### src/rtl/billiard_pkg.sv
// Shared types and helpers for the billiard ball datapath.
// Positions are fixed point with FRAC_BITS fractional bits; velocities are sub-pixels per frame.
package billiard_pkg;

    localparam int FRAC_BITS_DEF = 6;

    typedef logic signed [10:0] vel_t;
    typedef logic signed [16:0] fpos_t;

    typedef enum logic {
        IDLE,
        MOVING
    } ball_state_t;

    function automatic vel_t clamp_vel(input vel_t v, input int max_vel);
        int v_int;
        v_int = int'(v);
        if (v_int > max_vel) begin
            return vel_t'(max_vel);
        end else if (v_int < -max_vel) begin
            return vel_t'(-max_vel);
        end
        return v;
    endfunction

    // Saturating add; the wide intermediate keeps the position from ever wrapping.
    function automatic fpos_t integrate_pos(input fpos_t pos, input vel_t vel, input int lim);
        int sum;
        sum = int'(pos) + int'(vel);
        if (sum < 0) begin
            sum = 0;
        end else if (sum > lim) begin
            sum = lim;
        end
        return fpos_t'(sum);
    endfunction

endpackage

### src/rtl/friction_step.sv
// Moves one velocity component a single unit toward zero when enabled.
// Never crosses zero, so the sign of the component is preserved.
module friction_step (
    input  logic signed [10:0] i_vel,
    input  logic               i_enable,
    output logic signed [10:0] o_vel
);

    always_comb begin
        o_vel = i_vel;
        if (i_enable) begin
            if (i_vel > 11'sd0) begin
                o_vel = i_vel - 11'sd1;
            end else if (i_vel < 11'sd0) begin
                o_vel = i_vel + 11'sd1;
            end
        end
    end

endmodule

### src/rtl/ball_motion.sv
// Per-ball kinematics: owns position and velocity, integrates once per frame,
// applies periodic friction, accepts cue shots and reflected velocities from border_collision.
module ball_motion
    import billiard_pkg::*;
#(
    parameter int INIT_X          = 320,
    parameter int INIT_Y          = 240,
    parameter int FRAC_BITS       = FRAC_BITS_DEF,
    parameter int FRICTION_PERIOD = 4,
    parameter int HIT_HOLDOFF     = 3,
    parameter int MAX_VEL         = 511,
    parameter int X_MAX           = 623,
    parameter int Y_MAX           = 463
) (
    input  logic               clk,
    input  logic               resetN,
    input  logic               i_startOfFrame,
    input  logic               i_shotValid,
    input  logic signed [10:0] i_shotVelX,
    input  logic signed [10:0] i_shotVelY,
    input  logic               i_collisionOccurred,
    input  logic signed [10:0] i_collVelX,
    input  logic signed [10:0] i_collVelY,
    output logic signed [10:0] o_ballPosX,
    output logic signed [10:0] o_ballPosY,
    output logic signed [10:0] o_ballVelX,
    output logic signed [10:0] o_ballVelY,
    output logic               o_ballMoving
);

    localparam int CNT_W = (FRICTION_PERIOD > 1) ? $clog2(FRICTION_PERIOD) : 1;
    localparam int HO_W  = (HIT_HOLDOFF > 1) ? $clog2(HIT_HOLDOFF + 1) : 1;

    localparam logic [CNT_W-1:0] CNT_LAST = CNT_W'(FRICTION_PERIOD - 1);
    localparam logic [HO_W-1:0]  HO_LOAD  = HO_W'(HIT_HOLDOFF);

    localparam int POS_X_LIM = X_MAX << FRAC_BITS;
    localparam int POS_Y_LIM = Y_MAX << FRAC_BITS;

    localparam fpos_t POS_X_RST = fpos_t'(INIT_X << FRAC_BITS);
    localparam fpos_t POS_Y_RST = fpos_t'(INIT_Y << FRAC_BITS);

    ball_state_t      r_state;
    ball_state_t      w_stateNext;
    fpos_t            r_posX;
    fpos_t            r_posY;
    fpos_t            w_posXNext;
    fpos_t            w_posYNext;
    vel_t             r_velX;
    vel_t             r_velY;
    vel_t             w_velXNext;
    vel_t             w_velYNext;
    logic [CNT_W-1:0] r_frictionCnt;
    logic [CNT_W-1:0] w_frictionCntNext;
    logic [HO_W-1:0]  r_holdoff;
    logic [HO_W-1:0]  w_holdoffNext;

    vel_t             r_outPosX;
    vel_t             r_outPosY;
    vel_t             r_outVelX;
    vel_t             r_outVelY;
    logic             r_outMoving;

    vel_t             w_shotX;
    vel_t             w_shotY;
    vel_t             w_fricVelX;
    vel_t             w_fricVelY;
    logic             w_frameTick;
    logic             w_collAccept;
    logic             w_frictionEn;

    assign w_shotX      = clamp_vel(i_shotVelX, MAX_VEL);
    assign w_shotY      = clamp_vel(i_shotVelY, MAX_VEL);
    assign w_frameTick  = i_startOfFrame && (r_state == MOVING);
    assign w_collAccept = i_collisionOccurred && (r_holdoff == '0) && (r_state == MOVING);
    // A collision on the friction frame replaces the velocity outright, so no step that frame.
    assign w_frictionEn = w_frameTick && (r_frictionCnt == CNT_LAST) && !w_collAccept;

    friction_step u_friction_x (
        .i_vel    (r_velX),
        .i_enable (w_frictionEn),
        .o_vel    (w_fricVelX)
    );

    friction_step u_friction_y (
        .i_vel    (r_velY),
        .i_enable (w_frictionEn),
        .o_vel    (w_fricVelY)
    );

    always_comb begin
        w_stateNext       = r_state;
        w_posXNext        = r_posX;
        w_posYNext        = r_posY;
        w_velXNext        = r_velX;
        w_velYNext        = r_velY;
        w_frictionCntNext = r_frictionCnt;
        w_holdoffNext     = r_holdoff;

        unique case (r_state)
            IDLE: begin
                if (i_shotValid) begin
                    w_velXNext = w_shotX;
                    w_velYNext = w_shotY;
                    if ((w_shotX != '0) || (w_shotY != '0)) begin
                        w_stateNext = MOVING;
                    end
                end
            end

            MOVING: begin
                if (w_frameTick) begin
                    w_posXNext = integrate_pos(r_posX, r_velX, POS_X_LIM);
                    w_posYNext = integrate_pos(r_posY, r_velY, POS_Y_LIM);
                    if (r_frictionCnt == CNT_LAST) begin
                        w_frictionCntNext = '0;
                    end else begin
                        w_frictionCntNext = r_frictionCnt + CNT_W'(1);
                    end
                    if (r_holdoff != '0) begin
                        w_holdoffNext = r_holdoff - HO_W'(1);
                    end
                end

                if (w_collAccept) begin
                    w_velXNext    = i_collVelX;
                    w_velYNext    = i_collVelY;
                    w_holdoffNext = HO_LOAD;
                end else begin
                    w_velXNext = w_fricVelX;
                    w_velYNext = w_fricVelY;
                end

                if ((r_velX == '0) && (r_velY == '0) && !w_collAccept) begin
                    w_stateNext = IDLE;
                end
            end

            default: begin
                w_stateNext = IDLE;
            end
        endcase
    end

    always_ff @(posedge clk or negedge resetN) begin
        if (!resetN) begin
            r_state       <= IDLE;
            r_posX        <= POS_X_RST;
            r_posY        <= POS_Y_RST;
            r_velX        <= '0;
            r_velY        <= '0;
            r_frictionCnt <= '0;
            r_holdoff     <= '0;
        end else begin
            r_state       <= w_stateNext;
            r_posX        <= w_posXNext;
            r_posY        <= w_posYNext;
            r_velX        <= w_velXNext;
            r_velY        <= w_velYNext;
            r_frictionCnt <= w_frictionCntNext;
            r_holdoff     <= w_holdoffNext;
        end
    end

    // Outputs lag the state registers by one cycle; the shift floors toward -inf.
    always_ff @(posedge clk or negedge resetN) begin
        if (!resetN) begin
            r_outPosX   <= vel_t'(INIT_X);
            r_outPosY   <= vel_t'(INIT_Y);
            r_outVelX   <= '0;
            r_outVelY   <= '0;
            r_outMoving <= 1'b0;
        end else begin
            r_outPosX   <= vel_t'(r_posX >>> FRAC_BITS);
            r_outPosY   <= vel_t'(r_posY >>> FRAC_BITS);
            r_outVelX   <= r_velX;
            r_outVelY   <= r_velY;
            r_outMoving <= (r_state == MOVING);
        end
    end

    assign o_ballPosX   = r_outPosX;
    assign o_ballPosY   = r_outPosY;
    assign o_ballVelX   = r_outVelX;
    assign o_ballVelY   = r_outVelY;
    assign o_ballMoving = r_outMoving;

endmodule

### config.mk
export PLATFORM = ihp-sg13g2
export DESIGN_NAME = ball_motion
export DESIGN_NICKNAME = d
export VERILOG_FILES = /design/src/rtl/billiard_pkg.sv /design/src/rtl/friction_step.sv /design/src/rtl/ball_motion.sv
export SDC_FILE = /design/constraint.sdc
export NUM_CORES = 1
export LEC_CHECK = 0
export BUFFER_PORTS_ARGS = -buffer_cell sg13g2_buf_2
export CAP_MARGIN = 20
export CORE_ASPECT_RATIO = 0.6
export CORE_MARGIN = 20
export CORE_UTILIZATION = 49
export CTS_CLUSTER_DIAMETER = 200
export DETAILED_ROUTE_END_ITERATION = 6
export GPL_TIMING_DRIVEN = 0
export PLACE_DENSITY = 0.8
export SETUP_SLACK_MARGIN = 0.4
export SLEW_MARGIN = 5
export SYNTH_ARGS = -nofsm -noshare
export SYNTH_HDL_FRONTEND = slang
export SYNTH_SLANG_ARGS = --single-unit
### constraint.sdc
create_clock -name clk -period 2 [get_ports clk]
set_clock_uncertainty 0.1 [all_clocks]
set_input_delay 0 -clock clk [delete_from_list [all_inputs] [get_ports clk]]
set_output_delay 0 -clock clk [all_outputs]
set_load 0.02 [all_outputs]
==> impl_metrics.ini, run 1 <==
[sta]
period_share_pct = 112.7
drv_fanout = 1
grt_setup_unrepaired = yes
slew_headroom_pct = 85.54
worst_slack_ns = -0.2539
finalSetupViolCount = 34
finalWorstPathRequiredPeriod_ns = 2.254
max_freq_mhz = 443.7
final_max_slew_viol_count = 0
finalHoldViolCount = 0
tightestPinTransition_ns = 0.3625

[final_layout]
layout_common_cells = buf_1 (224), buf_2 (140), o21ai_1 (99)
diodes = 0
mostFrequentLayoutCell = buf_1
design_area_mm2 = 0.01905
syn_to_final_growth_pct = 41.10
layout.cells.non_filler = 1407
nets = 1443
drive_gt1_share_pct = 22.81

[power]
combPwrFrac_pct = 59.4
power_leakage_uw = 0.6592
switchingPower_uw = 6021
swShare_pct = 38.70
peakVddDrop_mv = 18.96
power_density_mw_per_mm2 = 816.6
intPower_uw = 9537
clkPwrFrac_pct = 12.2
seqPwrFrac_pct = 28.4
total_power_uw = 15560

[worst_setup_path]
critical_path_required_ns = 2.08
worstSetupStartpointType = flip-flop
path_depth = 16
critPathSlowestCell = dfrbpq_2
crit_chain = buf_16 -> a22oi_1 -> o21ai_1 -> buf_2 -> a21oi_2 -> buf_1 -> buf_1 -> nor2_2 -> mux2_1 -> nand3_1 -> nor4_2 -> a221oi_1 -> buf_4 -> buf_8 -> nor3_2 -> nor3_1
crit_top_cell = buf_1
crit_buf_inv = 6
critPathKind = reg2reg
arrival_ns = 2.33
max_stage_delay_ns = 0.20
timing.rr.end = r_posY[5]$_DFFE_PN0P_
rrSetupSlack_ns = -0.25
cp-end-kind = flip-flop
r2r_cells = 16
critPathTopFamily = simple AND/OR/NAND/NOR gates
rr_startpoint = r_velY[1]$_DFFE_PN0P_
critPathMaxFanout = 8

[yosys]
yosys.area.top_type = dfrbpq_1
seq_area_frac_synth_pct = 36.28
yosysTopAreaCellShare_pct = 36.28
synth_area_mm2 = 0.01350
netlist_top_cells_area = dfrbpq_1 (36%), o21ai_1 (6.7%), nor2_1 (5.5%), a21oi_1 (5.4%), xnor2_1 (4.8%)
ys.flop_type = dfrbpq_1
synth_warnings = 1
syn_inst = 998
avgSynthCellArea_um2 = 13.53
ys_types = 35
ys_seq_elements = 100

[clocking]
clk_pin_slew_ns = 0.03
h-tree-depth = 4
clock_path_buffers = 2
cts.sinks = 100
root_buffer = buf_8
numCtsBuffers = 17
cts_tree = built
clock_latency_ns = 0.30

[routing]
drt.antenna.violating_nets = 0
metal4_length_um = 4132
wl_metal2_um = 18390
drt-pass1-iter-count = 5
vias = 9485
drtIter0Drc = 933
wl_per_cell_um = 30.16
drcViolationCount = 0
wl_metal3_um = 19480
drt_wl_total_um = 42440
viasPerCell = 6.741

[place]
dp.cells = 1163
placed_area_mm2 = 0.01502
post-dp-hpwl_um = 27280
place_congestion = 0.5649
port_buffers = 88

[die]
pin_count = 94
tap_cells = 0
fp.dieH_um = 168.6
die_area_mm2 = 0.04287
start_util_pct = 50.56
core_mm2 = 0.02670
core.rowCount = 33
die-width_um = 254.3

[grt]
antenna_found_initial = 0
grt-ovfl-total = 0
grt_pass1_vias = 8693
grt_start_max_net_pins = 17
grt_pass1_wl_um = 59570
track_usage_pct = 11.85

[min_path]
worstHoldStart = i_shotVelY[4]
hold_depth = 5
hp-class = in2reg
hold_end = r_velY[4]$_DFFE_PN0P_

[job]
cap_violations = 0

[outcome]
status = finished with violations
violations = max-fanout violations, negative setup slack
## registers in the layout, indices dropped and copies added (netlist names)
name           flops
o_ballVelX        11
o_ballPosX        10
o_ballPosY         9
r_velY            11
r_posX            16
r_holdoff          2
r_state            1
r_posY            15
r_velX            11
o_ballVelY        11
o_ballMoving       1
r_frictionCnt      2
## worst max-delay path by stage
stage                                     start                     end
after floorplan           r_velY[1]$_DFFE_PN0P_  r_posY[10]$_DFFE_PN1P_
after detailed placement  r_velX[6]$_DFFE_PN0P_   r_posX[1]$_DFFE_PN0P_
after global placement    r_velY[2]$_DFFE_PN0P_  r_posY[10]$_DFFE_PN1P_
after CTS                 r_velY[1]$_DFFE_PN0P_   r_posY[5]$_DFFE_PN0P_
final                     r_velY[1]$_DFFE_PN0P_   r_posY[5]$_DFFE_PN0P_
after global routing      r_velY[1]$_DFFE_PN0P_   r_posY[4]$_DFFE_PN0P_
## final cells by class
cell class | count | area, um2
inverters | 45 | 250.4
plain buffers | 96 | 1163
clock buffers | 20 | 771.1
tie cells | 3 | 21.77
flip-flops and latches | 100 | 4930
repair buffers | 375 | 3981
fillers | 1146 | 7651
clock inverters | 12 | 65.32
multi-input cells | 756 | 7871
## timing repair
| item | 4_1_cts | 5_1_grt |
|---|---|---|
| setup buffers | 103 | 67 |
| endpoints found under the hold margin | 25 | 0 |
| hold buffers | 42 | 0 |
| pin swaps | 80 | 80 |
| gates resized for setup | 158 | 80 |
| endpoints found under the setup margin | 57 | 57 |
## layer usage
layer,share of wire (%),vias to the layer above,track usage (%)
Metal1,-,4341,-
Metal3,46,770,20.99
Metal2,43,4329,26.42
Metal5,1.0,-,0
Metal4,9.7,45,0.6362
## power groups by stage
| stage | clock, uW | combinational [uW] | sequential (uW) |
|---|---|---|---|
| global placement | 0 | 6210 | 4370 |
| detailed placement | 0 | 6620 | 4380 |
| floorplan | 0 | 4730 | 4420 |
| CTS | 1920 | 8000 | 4390 |
| finish | 1900 | 9240 | 4420 |
| global route | 1990 | 9800 | 4480 |
## logic make-up after synthesis
logic type,after synthesis,share of synthesized area [%]
muxes,11,1.478
DFF,100,36.28
other,1,0.05375
and+or+nand+nor,429,28.40
xor gates and xnor gates,59,6.343
buffers and inverters,141,8.130
AOI/OAI and AO/OA,257,19.32
## synth_stat cells, types with 2 or more instances
cell,n
a21o_1,25
a21oi_1,80
a221oi_1,24
a22oi_1,28
and2_1,34
and3_1,11
and4_1,4
buf_1,74
buf_2,13
buf_4,4
buf_8,4
dfrbpq_1,100
inv_1,45
mux2_1,11
nand2_1,83
nand2b_1,16
nand3_1,45
nand3b_1,12
nand4_1,8
nor2_1,102
nor2b_1,12
nor3_1,42
nor3_2,5
nor4_1,19
nor4_2,2
o21ai_1,99
or2_1,19
or3_1,9
or4_1,5
xnor2_1,45
xor2_1,14
## worst register-to-register path: stages (launching register included)
cell and delay (ns):
dfrbpq_2 0.20, buf_16 0.08, a22oi_1 0.11, o21ai_1 0.10
buf_2 0.10, a21oi_2 0.11, buf_1 0.11, buf_1 0.09
nor2_2 0.06, mux2_1 0.17, nand3_1 0.14, nor4_2 0.19
a221oi_1 0.11, buf_4 0.10, buf_8 0.08, nor3_2 0.18
nor3_1 0.09
## through the flow
step                      utilization (%)  TNS (ns)  setup WS, ns  hold slack [ns]
after global routing                71.35    -10.40       -0.3827          0.04321
final                               71.35    -6.340       -0.2539          0.04553
after global placement              54.19    -4.569       -0.2537          0.09323
after floorplan                         -         0       0.05053        -0.002992
after detailed placement            56.23    -14.48       -0.5843          0.09508
after CTS                           68.11    -2.856       -0.1611         0.007989
No activity file was read; power rests on OpenSTA's default activity.
==> run 2, diff against run 1 <==
--- a/config.mk
+++ b/config.mk
@@ -7,7 +7,7 @@
 export LEC_CHECK = 0
 export BUFFER_PORTS_ARGS = -buffer_cell sg13g2_buf_2
 export CAP_MARGIN = 20
-export CORE_ASPECT_RATIO = 0.6
+export CORE_ASPECT_RATIO = 1.25
 export CORE_MARGIN = 20
 export CORE_UTILIZATION = 49
 export CTS_CLUSTER_DIAMETER = 200
==> run 2 against run 1 <==
  * The run still ends with max-fanout violations, negative setup slack unresolved
  * Clock power barely moved
  * First-iteration DRC count shrank 14%
  * Global-route usage down 0.93 points
  * Critical endpoint is now r_posX[6]$_DFFE_PN0P_
==> impl_metrics.ini, run 2 (synthesis results as in run 1) <==
[routing]
drcViolationCount = 0
drt.antenna.violating_nets = 0
vias = 9160
metal4_length_um = 4849
drt_wl_total_um = 37860
wl_metal2_um = 17990
wl_metal3_um = 14970
drt-pass1-iter-count = 5
drtIter0Drc = 803
wl_per_cell_um = 27.74
viasPerCell = 6.711

[min_path]
hp-class = in2reg

[power]
peakVddDrop_mv = 13.80
power_density_mw_per_mm2 = 799.9
power_leakage_uw = 0.6761

[final_layout]
diodes = 0
regArea_mm2 = 0.004921
layout_common_cells = buf_1 (182), buf_2 (146), o21ai_1 (99)
n_fill_cell = 1196
final_core_util_pct = 69.75
drive_gt1_share_pct = 22.56
largest_register_ffs = 16
mostFrequentLayoutCell = buf_1
syn_to_final_growth_pct = 38.56
nets = 1401
largestRegisters = r_posX (16), r_posY (15)
regMostFlops = r_posX
multi_input_area_mm2 = 0.007862

[clocking]
cts_tree = built
root_buffer = buf_8
clock_path_buffers = 2
clock_latency_ns = 0.30
cts.sinks = 100
clk_pin_slew_ns = 0.03
h-tree-depth = 4
numCtsBuffers = 17

[worst_setup_path]
critical_path_required_ns = 2.08
worstSetupStartpointType = flip-flop
arrival_ns = 2.33
critPathKind = reg2reg
critPathMaxFanout = 8
cp-end-kind = flip-flop

[sta]
finalWorstPathRequiredPeriod_ns = 2.256
slew_headroom_pct = 87.07
period_share_pct = 112.8
max_freq_mhz = 443.3
drv_fanout = 1
finalHoldViolCount = 0
tightestPinTransition_ns = 0.3242
finalSetupViolCount = 28
hold_slack_ns = 0.04307
worst_slack_ns = -0.2556
setup_tns_ns = -5.058
final_max_slew_viol_count = 0
grt_setup_unrepaired = yes

[grt]
track_usage_pct = 10.93
grt_pass1_vias = 8212
antenna_found_initial = 0
grt-ovfl-total = 0
grt_pass1_wl_um = 54360
grt_start_max_net_pins = 17

[place]
post-dp-hpwl_um = 24720
place_congestion = 0.5659
port_buffers = 88
preCtsSetupSlack_ns = -0.5519

[die]
die_area_mm2 = 0.04252
pin_count = 94
fp.dieH_um = 225.6
core_mm2 = 0.02682
core.rowCount = 48
die-width_um = 188.5
tap_cells = 0
start_util_pct = 50.34

[job]
cap_violations = 0

[outcome]
status = finished with violations
violations = max-fanout violations, negative setup slack
==> run 2: cell count changes in the layout (fill, tap and decap cells not counted), sizes merged <==
cell	before	now
buf	449	406
dlygate4sd2	0	1
==> run 2: timing repair <==
item,4_1_cts,5_1_grt
resized for setup,140,83
setup buffers,91,36
endpoints found under the hold margin,23,0
setup endpoints to repair,57,58
cloned,0,0
hold buffers,43,0
pin swaps,69,67
==> run 2: final timing paths <==
check	start	slack [ns]	to	cells after the start
max	r_velX[6]$_DFFE_PN0P_	-0.26	r_posX[6]$_DFFE_PN0P_	17
min	i_collisionOccurred	0.04	r_holdoff[1]$_DFFE_PN0P_	5
max reg2reg	r_velX[6]$_DFFE_PN0P_	-0.26	r_posX[6]$_DFFE_PN0P_	17
min reg2reg	r_posX[15]$_DFFE_PN0P_	0.10	o_ballPosX[9]$_DFF_PN0_	0
max in group asynchronous	resetN	1.05	r_posX[1]$_DFFE_PN0P_	5
min in group asynchronous	resetN	0.12	r_posX[9]$_DFFE_PN0P_	3
==> run 2: per-stage QoR <==
stage / instances / instance area [um2] / power (uW)
floorplan: 1000 / 13670 / 9153
global placement: 1088 / 14470 / 10470
detailed placement: 1163 / 15020 / 10810
CTS: 1329 / 17870 / 13800
global route: 1365 / 18710 / 15750
finish: 1365 / 18710 / 14970
==> run 2: power by group <==
part           internal, uW  switching [uW]
clock network          1230             642
logic                  4150            4560
registers              4010             375
total                  9390            5570
==> run 2: final cells by class <==
cell class | instances | area share [%]
multi-input combinational | 756 | 42.02
sequential | 100 | 26.30
clock buffer | 20 | 4.121
timing repair buffer | 333 | 19.99
inverter | 45 | 1.348
tie | 3 | 0.1164
buffer | 96 | 5.760
clock inverter | 12 | 0.3491
==> run 2: worst max-delay path: stages (launching register included) <==
cell      delay (ns)
dfrbpq_2        0.19
buf_8           0.08
buf_16          0.07
nor2_2          0.09
nor3_2          0.07
buf_2           0.09
a22oi_1         0.09
o21ai_1         0.10
a221oi_1        0.17
buf_4           0.14
buf_8           0.07
o21ai_1         0.08
buf_2           0.10
and3_1          0.08
or4_1           0.19
a221oi_1        0.14
buf_2           0.16
nand2b_1        0.10
==> run 2: per-layer routing <==
layer,GRT usage (%),part of all wire (%),up-vias
Metal5,0,0.15,-
Metal4,1.388,13,9
Metal3,15.59,40,735
Metal2,28.38,48,4166
Metal1,-,-,4250
==> run 3, diff against run 2 <==
--- a/config.mk
+++ b/config.mk
@@ -19,3 +19,4 @@
 export SYNTH_ARGS = -nofsm -noshare
 export SYNTH_HDL_FRONTEND = slang
 export SYNTH_SLANG_ARGS = --single-unit
+export TNS_END_PERCENT = 5
==> run 3 against run 2 <==
  * The flow still finishes with violations (max-fanout violations, negative setup slack)
  * Non-clock buffer count down 60
  * Critical path depth decreased by 2
  * Final area down 5.1%
  * Clock power fell by 3%
  * Highest routed layer unchanged
  * Largest cell class unchanged
  * Sequential share of layout area rose by 1.4 points
  * Routed wire length is 4.7% lower
==> impl_metrics.ini, run 3 (synthesis results as in run 1) <==
[grt]
antenna_found_initial = 0
grt_start_max_net_pins = 17
grt_pass1_wl_um = 54700
track_usage_pct = 11.16
grt-ovfl-total = 0
grt_pass1_vias = 7936

[die]
pin_count = 94
tap_cells = 0
start_util_pct = 50.34
core.rowCount = 48
die_area_mm2 = 0.04252
fp.dieH_um = 225.6
core_mm2 = 0.02682
die-width_um = 188.5

[sta]
hold_slack_ns = 0.07252
finalWorstPathRequiredPeriod_ns = 2.302
slew_headroom_pct = 86.14
period_share_pct = 115.1
worst_slack_ns = -0.3020
setup_tns_ns = -6.751
max_freq_mhz = 434.4
drv_fanout = 1
final_max_slew_viol_count = 0
finalSetupViolCount = 29
tightestPinTransition_ns = 0.3475
finalHoldViolCount = 0
grt_setup_unrepaired = yes

[routing]
drt-pass1-iter-count = 5
vias = 8906
viasPerCell = 6.840
drcViolationCount = 0
wl_metal2_um = 18310
drtIter0Drc = 783
wl_metal3_um = 12900
drt.antenna.violating_nets = 0
highest_layer = Metal5
metal4_length_um = 4801
wl_per_cell_um = 27.73
drt_wl_total_um = 36100

[final_layout]
design_area_mm2 = 0.01776
syn_to_final_growth_pct = 31.56
final_core_util_pct = 66.23
largestRegisters = r_posX (16), r_posY (15)
nets = 1341
layout_common_cells = buf_1 (146), buf_2 (131), o21ai_1 (99)
mostFrequentLayoutCell = buf_1
diodes = 0
regMostFlops = r_posX
largest_register_ffs = 16
drive_gt1_share_pct = 20.28

[job]
cap_violations = 0

[power]
power_density_mw_per_mm2 = 789.4
switchingPower_uw = 5232
intPower_uw = 8791
peakVddDrop_mv = 14.56
clkPwrFrac_pct = 13.1
power_leakage_uw = 0.7236
combPwrFrac_pct = 55.7
swShare_pct = 37.31
seqPwrFrac_pct = 31.2

[clocking]
h-tree-depth = 4
cts_tree = built
root_buffer = buf_8
cts.sinks = 100
clock_latency_ns = 0.32
numCtsBuffers = 17
clock_path_buffers = 2
clk_pin_slew_ns = 0.03

[worst_setup_path]
crit_buf_inv = 5
critPathTopFamily = compound AO/OA/AOI/OAI gates
max_stage_delay_ns = 0.23
critical_path_required_ns = 2.09
arrival_ns = 2.39
critPathMaxFanout = 6
worstSetupStartpointType = flip-flop
cp-end-kind = flip-flop
critPathKind = reg2reg
critPathSlowestCell = or4_1
rrSetupSlack_ns = -0.30
crit_chain = buf_8 -> buf_16 -> nor2_2 -> nor3_2 -> nand3_1 -> o21ai_1 -> a221oi_1 -> buf_4 -> buf_8 -> o21ai_1 -> a21oi_2 -> or4_1 -> a221oi_1 -> buf_2 -> nand2b_1

[place]
place_congestion = 0.5308
port_buffers = 88
preCtsSetupSlack_ns = -0.6369
post-dp-hpwl_um = 25400
placed_area_mm2 = 0.01487

[min_path]
hp-class = in2reg

[outcome]
status = finished with violations
violations = max-fanout violations, negative setup slack
==> run 3: cell types whose count changed in the layout (fill, tap and decap cells not counted), moves of 7 or more <==
cell    before  now
buf_1      182  146
buf_16      26   19
buf_2      146  131
buf_8       34   27
nor3_1      27   34
nor3_2      20   13
==> run 3: tightest hold or removal path: stages <==
cell and delay [ns]:
buf_1 0.06, o21ai_1 0.07, a21o_1 0.12, o21ai_1 0.06, mux2_1 0.11
==> run 3: layer usage <==
layer / GRT usage (%) / vias to the layer above
Metal1: - / 4125
Metal2: 31.14 / 4026
Metal3: 14.10 / 741
Metal4: 1.651 / 14
Metal5: 0 / -
==> run 3: power groups by stage <==
stage                     sequential, uW  combinational, uW  clock, uW
final                               4380               7810       1830
after global routing                4440               8440       1950
after CTS                           4360               7140       1860
after detailed placement            4360               6340          0
after global placement              4350               6020          0
after floorplan                     4420               4610          0
==> run 3: layout make-up <==
type,instances,area [um2]
repair buffers,273,2963
flip-flops and latches,100,4922
multi-input cells,756,7762
plain buffers,96,1032
clock inverters,12,65.32
inverters,45,248.6
tie cells,3,21.77
clock buffers,17,749.3
fillers,1242,9059
==> run 3: final timing paths <==
path	start	to	cells after the start
worst max-delay path	r_velX[6]$_DFFE_PN0P_	r_posX[11]$_DFFE_PN0P_	15
worst min-delay path	i_shotVelY[9]	r_velY[4]$_DFFE_PN0P_	5
worst max register to register	r_velX[6]$_DFFE_PN0P_	r_posX[11]$_DFFE_PN0P_	15
worst min register to register	r_posX[13]$_DFFE_PN0P_	o_ballPosX[7]$_DFF_PN0_	0
max in group asynchronous	resetN	r_posY[8]$_DFFE_PN0P_	6
min in group asynchronous	resetN	r_posX[2]$_DFFE_PN0P_	3
==> run 3: stage by stage <==
stage | power, uW | std cells
3_5_place_dp | 10700 | 1164
3_3_place_gp | 10370 | 1088
5_1_grt | 14830 | 1302
2_1_floorplan | 9029 | 1000
6_report | 14020 | 1302
4_1_cts | 13370 | 1287
==> run 3: repair_timing <==
action / CTS / global route
hold buffers: 44 / 2
pin swaps: 40 / 40
setup buffers: 50 / 13
hold endpoints to repair: 26 / 2
resized for setup: 100 / 76
setup endpoints to repair: 55 / 57
